## config.mk

```make
export PLATFORM = asap7
export DESIGN_NAME = stim_lcg_sequencer
export DESIGN_NICKNAME = d
export VERILOG_FILES = /design/src/rtl/stim_lcg_sequencer.sv
export SDC_FILE = /design/constraint.sdc
export NUM_CORES = 2
export LEC_CHECK = 0
export ABC_AREA = 1
export BUFFER_PORTS_ARGS = -buffer_cell BUFx4_ASAP7_75t_R
export CELL_PAD_IN_SITES_DETAIL_PLACEMENT = 1
export CELL_PAD_IN_SITES_GLOBAL_PLACEMENT = 1
export CORE_UTILIZATION = 53
export CORNER = WC
export DETAILED_ROUTE_END_ITERATION = 7
export PLACE_DENSITY = 0.95
export SLEW_MARGIN = 10
export SYNTH_ARGS = -nofsm -noshare
export SYNTH_HDL_FRONTEND = slang
export SYNTH_SLANG_ARGS = --single-unit
export TNS_END_PERCENT = 100
```

## constraint.sdc

```tcl
# times in ps, capacitances in fF
create_clock -name clk -period 2620 [get_ports clk]
set_input_delay 0 -clock clk [delete_from_list [all_inputs] [get_ports clk]]
set_output_delay 0 -clock clk [all_outputs]
set_load 2 [all_outputs]
```

## src/rtl/stim_lcg_sequencer.sv

```systemverilog
// Stimulus sequencer: resets a DUT, then presents num_cycles+1 LCG-filled vectors
// over a valid/ready handshake, one 32-bit LCG word per clock while generating.
module stim_lcg_sequencer #(
    parameter int IN_W         = 261,
    parameter int RESET_CYCLES = 2
) (
    input  logic            clk,
    input  logic            rst_n,
    input  logic            start,
    input  logic [31:0]     seed,
    input  logic [31:0]     num_cycles,
    input  logic            abort,
    input  logic            stim_ready,
    output logic            dut_rst_n,
    output logic [IN_W-1:0] in_flat,
    output logic            stim_valid,
    output logic [31:0]     vec_idx,
    output logic            busy,
    output logic            done
);

    localparam int WORDS    = (IN_W + 31) / 32;
    localparam int SHADOW_W = WORDS * 32;
    localparam int WCNT_W   = (WORDS > 1) ? $clog2(WORDS) : 1;
    localparam int RCNT_W   = (RESET_CYCLES > 1) ? $clog2(RESET_CYCLES) : 1;

    localparam logic [WCNT_W-1:0] LAST_WORD = WCNT_W'(WORDS - 1);
    localparam logic [RCNT_W-1:0] LAST_RST  = RCNT_W'(RESET_CYCLES - 1);
    localparam logic [31:0]       LCG_MUL   = 32'h41C64E6D;
    localparam logic [31:0]       LCG_INC   = 32'h0000_3039;

    typedef enum logic [2:0] {
        IDLE,
        RST,
        GEN,
        APPLY,
        DONE
    } state_e;

    state_e                state_q,      state_d;
    logic [31:0]           lcg_q,        lcg_d;
    logic [SHADOW_W-1:0]   shadow_q,     shadow_d;
    logic [IN_W-1:0]       in_flat_q,    in_flat_d;
    logic [31:0]           vec_idx_q,    vec_idx_d;
    logic [31:0]           num_cycles_q, num_cycles_d;
    logic [RCNT_W-1:0]     rst_cnt_q,    rst_cnt_d;
    logic [WCNT_W-1:0]     word_cnt_q,   word_cnt_d;

    logic [31:0]           lcg_next;

    assign lcg_next = lcg_q * LCG_MUL + LCG_INC;

    // NOTE: every target gets its hold value first, so no path through this
    // block can leave a variable unassigned and infer a latch.
    always_comb begin
        state_d      = state_q;
        lcg_d        = lcg_q;
        shadow_d     = shadow_q;
        in_flat_d    = in_flat_q;
        vec_idx_d    = vec_idx_q;
        num_cycles_d = num_cycles_q;
        rst_cnt_d    = rst_cnt_q;
        word_cnt_d   = word_cnt_q;

        if (abort && (state_q != IDLE)) begin
            // Abort wins over start and stim_ready; in_flat and vec_idx keep their values.
            state_d = IDLE;
        end else begin
            case (state_q)
                IDLE, DONE: begin
                    if (start) begin
                        lcg_d        = seed;
                        num_cycles_d = num_cycles;
                        vec_idx_d    = '0;
                        rst_cnt_d    = '0;
                        state_d      = RST;
                    end
                end

                RST: begin
                    if (rst_cnt_q == LAST_RST) begin
                        word_cnt_d = '0;
                        state_d    = GEN;
                    end else begin
                        rst_cnt_d = rst_cnt_q + RCNT_W'(1);
                    end
                end

                GEN: begin
                    lcg_d = lcg_next;
                    for (int w = 0; w < WORDS; w++) begin
                        if (word_cnt_q == WCNT_W'(w)) begin
                            shadow_d[w*32 +: 32] = lcg_next;
                        end
                    end
                    if (word_cnt_q == LAST_WORD) begin
                        // The last word lands this same edge, so publish from shadow_d.
                        in_flat_d = shadow_d[IN_W-1:0];
                        state_d   = APPLY;
                    end else begin
                        word_cnt_d = word_cnt_q + WCNT_W'(1);
                    end
                end

                APPLY: begin
                    if (stim_ready) begin
                        if (vec_idx_q == num_cycles_q) begin
                            state_d = DONE;
                        end else begin
                            vec_idx_d  = vec_idx_q + 32'd1;
                            word_cnt_d = '0;
                            state_d    = GEN;
                        end
                    end
                end

                default: state_d = IDLE;
            endcase
        end
    end

    // NOTE: sequential state uses non-blocking assignments so every register
    // samples the pre-edge value of every other register.
    always_ff @(posedge clk or negedge rst_n) begin
        if (!rst_n) begin
            state_q      <= IDLE;
            lcg_q        <= '0;
            // NOTE: the shadow register is reset as well so that the unused tail of
            // the last word and any early read of in_flat can never carry X.
            shadow_q     <= '0;
            in_flat_q    <= '0;
            vec_idx_q    <= '0;
            num_cycles_q <= '0;
            rst_cnt_q    <= '0;
            word_cnt_q   <= '0;
        end else begin
            state_q      <= state_d;
            lcg_q        <= lcg_d;
            shadow_q     <= shadow_d;
            in_flat_q    <= in_flat_d;
            vec_idx_q    <= vec_idx_d;
            num_cycles_q <= num_cycles_d;
            rst_cnt_q    <= rst_cnt_d;
            word_cnt_q   <= word_cnt_d;
        end
    end

    // Status outputs decode the state directly, so an async reset clears them at once.
    always_comb begin
        dut_rst_n  = 1'b0;
        stim_valid = 1'b0;
        busy       = 1'b0;
        done       = 1'b0;
        case (state_q)
            RST: begin
                busy = 1'b1;
            end
            GEN: begin
                dut_rst_n = 1'b1;
                busy      = 1'b1;
            end
            APPLY: begin
                dut_rst_n  = 1'b1;
                stim_valid = 1'b1;
                busy       = 1'b1;
            end
            DONE: begin
                dut_rst_n = 1'b1;
                done      = 1'b1;
            end
            default: ;
        endcase
    end

    assign in_flat = in_flat_q;
    assign vec_idx = vec_idx_q;

endmodule
```

==> flow_results.xml <==
<?xml version="1.0" encoding="UTF-8"?>
<metrics>
  <group name="run_status">
    <metric name="outcome" unit="">finished clean</metric>
  </group>
  <group name="logic_synthesis">
    <metric name="synthesis.area_per_instance" unit="um2">0.136</metric>
    <metric name="netlist_instances" unit="">4300</metric>
    <metric name="netlist_area" unit="um2">583</metric>
    <metric name="yosys_warnings" unit="">1</metric>
    <metric name="seq_area_frac_synth" unit="%">40.7</metric>
    <metric name="dominant_register_cell_in_the_synthesized_netlist" unit="">DFFASRHQNx1_ASAP7_75t_R</metric>
    <metric name="yosys_cell_types" unit="">45</metric>
    <metric name="ys_ff_latch" unit="">626</metric>
    <metric name="postSynth.asyncResetShare" unit="%">100</metric>
  </group>
  <group name="detailed_routing">
    <metric name="vias_post_dr" unit="">44525</metric>
    <metric name="drt_pass1_iterations" unit="">4</metric>
    <metric name="drc" unit="">0</metric>
    <metric name="detail_route.wirelength" unit="um">17600</metric>
    <metric name="antenna_left" unit="">0</metric>
    <metric name="wire_per_inst" unit="um">3.08</metric>
    <metric name="avgViaCountPerCell" unit="">7.78</metric>
    <metric name="drt_initial_violations" unit="">1091</metric>
  </group>
  <group name="timing">
    <metric name="fmaxAchievable" unit="MHz">543</metric>
    <metric name="min_period" unit="ps">1841</metric>
    <metric name="finalClockSkew" unit="ps">15.6</metric>
    <metric name="period_share" unit="%">70.3</metric>
    <metric name="number_of_endpoints_with_negative_hold_slack_in_the_final_report" unit="">0</metric>
    <metric name="totalNegativeSetupSlack" unit="ps">0</metric>
    <metric name="timing.max_slew.rel_slack" unit="%">11.3</metric>
    <metric name="rsz_0062_raised_after_global_routing" unit="">no</metric>
    <metric name="max_transition_viols_final" unit="">0</metric>
    <metric name="max_slew.worst_pin.slew" unit="ps">284</metric>
    <metric name="setup_violations" unit="">0</metric>
  </group>
  <group name="placed_design">
    <metric name="total_instance_count_after_detailed_placement" unit="">5406</metric>
    <metric name="place.detailed.hpwl" unit="um">11300</metric>
    <metric name="gpl.final_weighted_congestion" unit="">0.624</metric>
    <metric name="io_buffer_count" unit="">365</metric>
  </group>
  <group name="worst_setup_path">
    <metric name="worst_ep_required_time" unit="ps">2716</metric>
    <metric name="critical_path_class" unit="">reg2reg</metric>
    <metric name="timing.critical_path.from_type" unit="">flop</metric>
    <metric name="critical_path.max_stage_delay" unit="ps">179</metric>
    <metric name="crit_slowest_cell" unit="">DFFASRHQNx1_ASAP7_75t_R</metric>
    <metric name="critical_path_arrival" unit="ps">1936</metric>
    <metric name="end_kind" unit="">flop</metric>
    <metric name="path_max_fanout" unit="">13</metric>
    <metric name="crit_path_frequent_cell" unit="">AO21x1_ASAP7_75t_R</metric>
  </group>
  <group name="clock_tree">
    <metric name="tritoncts.num_buffers" unit="">38</metric>
    <metric name="tritoncts" unit="">built</metric>
    <metric name="h-tree-depth" unit="">2</metric>
    <metric name="worstSkewPairLatency" unit="ps">143</metric>
    <metric name="cts_root_buf" unit="">BUFx8_ASAP7_75t_R</metric>
    <metric name="numClockSinks" unit="">626</metric>
    <metric name="clkTransAtPathRegs" unit="ps">25</metric>
    <metric name="hold_buf_count_cts" unit="">246</metric>
    <metric name="post-cts-setup-buffer-count" unit="">0</metric>
    <metric name="clock_path_buffers" unit="">3</metric>
  </group>
  <group name="die">
    <metric name="die_h" unit="um">35.2</metric>
    <metric name="x_dimension_of_the_die" unit="um">35.2</metric>
    <metric name="area_of_the_placeable_core" unit="um2">1090</metric>
    <metric name="row_count" unit="">122</metric>
    <metric name="floorplan.initialDensity" unit="%">53.5</metric>
    <metric name="top_level_ports" unit="">366</metric>
    <metric name="floorplan.die_area" unit="um2">1240</metric>
  </group>
  <group name="global_route">
    <metric name="grt_max_degree" unit="">101</metric>
    <metric name="global_route_wire_length_before_repair" unit="um">25700</metric>
    <metric name="groute.usage.overall" unit="%">16.9</metric>
    <metric name="overflow" unit="">0</metric>
    <metric name="vias_in_the_first_global_route" unit="">41575</metric>
  </group>
  <group name="final_layout">
    <metric name="syn_to_final_growth" unit="%">16.4</metric>
    <metric name="final_layout_size_suffix_gt1_share" unit="%">27.5</metric>
    <metric name="num-fill-cells" unit="">7971</metric>
    <metric name="most_common_cell_after_layout_fill_and_taps_aside" unit="">NOR2x1_ASAP7_75t_R</metric>
    <metric name="nNetsFinal" unit="">5612</metric>
    <metric name="layout.cells.non_filler" unit="">5721</metric>
    <metric name="highest_count_cells_in_the_layout_ignoring_fill_and_taps" unit="">NOR2x1_ASAP7_75t_R, DFFASRHQNx1_ASAP7_75t_R, TIEHIx1_ASAP7_75t_R, INVx1_ASAP7_75t_R, AO21x1_ASAP7_75t_R</metric>
    <metric name="insertedDiodeCount" unit="">0</metric>
  </group>
  <group name="worst_hold_path">
    <metric name="timing.hold.worst.class" unit="">in2async</metric>
  </group>
  <group name="flow_run">
    <metric name="maxCapViolations" unit="">0</metric>
  </group>
</metrics>
[per-stage QoR]
step | hold slack [ps] | worst slack (ps) | util [%] | instance area [um2]
final | 6.91 | 779 | 62.3 | 679
after global routing | 0.721 | 731 | 62.3 | 679
after CTS | 0.358 | 821 | 62.2 | 678
after global placement | 7.92 | 879 | 59.1 | 644
after floorplan | -28.2 | 1017 | - | 611
after detailed placement | 8.25 | 844 | 59.1 | 644
[path summary, 6_finish.rpt]
kind | slack (ps) | cells past startpoint | from | end
max | 779 | 31 | lcg_q[6] | shadow_q[29]
min in group clk | 9 | 6 | seed[11] | lcg_q[11]
max reg2reg | 779 | 31 | lcg_q[6] | shadow_q[29]
max in group asynchronous | 1963 | 10 | rst_n | shadow_q[6]
min | 7 | 6 | rst_n | in_flat[77]
min reg2reg | 101 | 2 | in_flat[197] | in_flat[197]
[state kept, by name (all words and copies together), names as in the netlist]
name,cells
in_flat,261
shadow_q,261
lcg_q,32
num_cycles_q,32
vec_idx,32
word_cnt_q,4
state_q,3
rst_cnt_q,1
[layout make-up]
class | instances | area, um2 | share of cell area (%)
multi-input combinational | 2791 | 300 | 44.1
sequential | 626 | 237 | 35.0
tap | 306 | 8.92 | 1.31
clock inverter | 12 | 2.16 | 0.318
clock buffer | 53 | 13.7 | 2.02
inverter | 639 | 28.4 | 4.19
tie | 626 | 27.4 | 4.03
timing repair buffer | 668 | 61.3 | 9.03
[per-layer routing]
metal  routed length, um  share of wire (%)  up-vias  global-route usage (%)
M1                     -                  -    14592                       -
M2                  5050                 29    25246                    36.0
M4                  2480                 14      488                    4.61
M5                   604                3.4        6                    3.49
M6                     6              0.034        0                       0
M3                  9470                 54     4193                    37.9
M7                     0                  0        -                       0
[worst max-delay path: cells and delay by family, from the launching register on]
family                   cells  cell delay, ps
AND/OR/NAND/NOR              4             134
buffers and inverters        3             168
adder cells (fa/ha/maj)      3             264
flip-flops                   1             179
XOR/XNOR                     6             395
AO/OA/AOI/OAI               15             640
[logic make-up (layout without fill, tap and decap cells)]
group           after synthesis  after routing  share of synthesized area (%)
simple gates               1251           1251                           19.0
compound gates             1093           1093                           18.9
buf+inv                     882           1372                           7.95
flops                       626            626                           40.7
xor+xnor                    291            291                           8.00
fa+ha+maj                   156            156                           5.42
other cells                   1            626                        0.00750
[cell usage after synthesis, drive strengths merged (6+ instances only)]
cell,n,share of area [%]
OR2,7,0.10
AOI22,12,0.30
XNOR2,58,1.6
INV,639,4.8
AND4,7,0.12
OR3,30,0.45
AO21,591,8.9
AND3,58,0.87
OAI22,11,0.27
OA21,90,1.6
AO22,13,0.29
NOR2,701,11
DFFASRHQN,626,41
BUF,243,3.1
OAI21,32,0.64
AND5,7,0.14
AND2,314,4.7
XOR2,233,6.4
FA,153,5.4
NAND2,118,1.8
AO221,6,0.15
AOI21,321,6.4
OA211,9,0.18
Power is not shown: default switching activity piles up to over one toggle a cycle in this logic, so the estimate is an artifact.
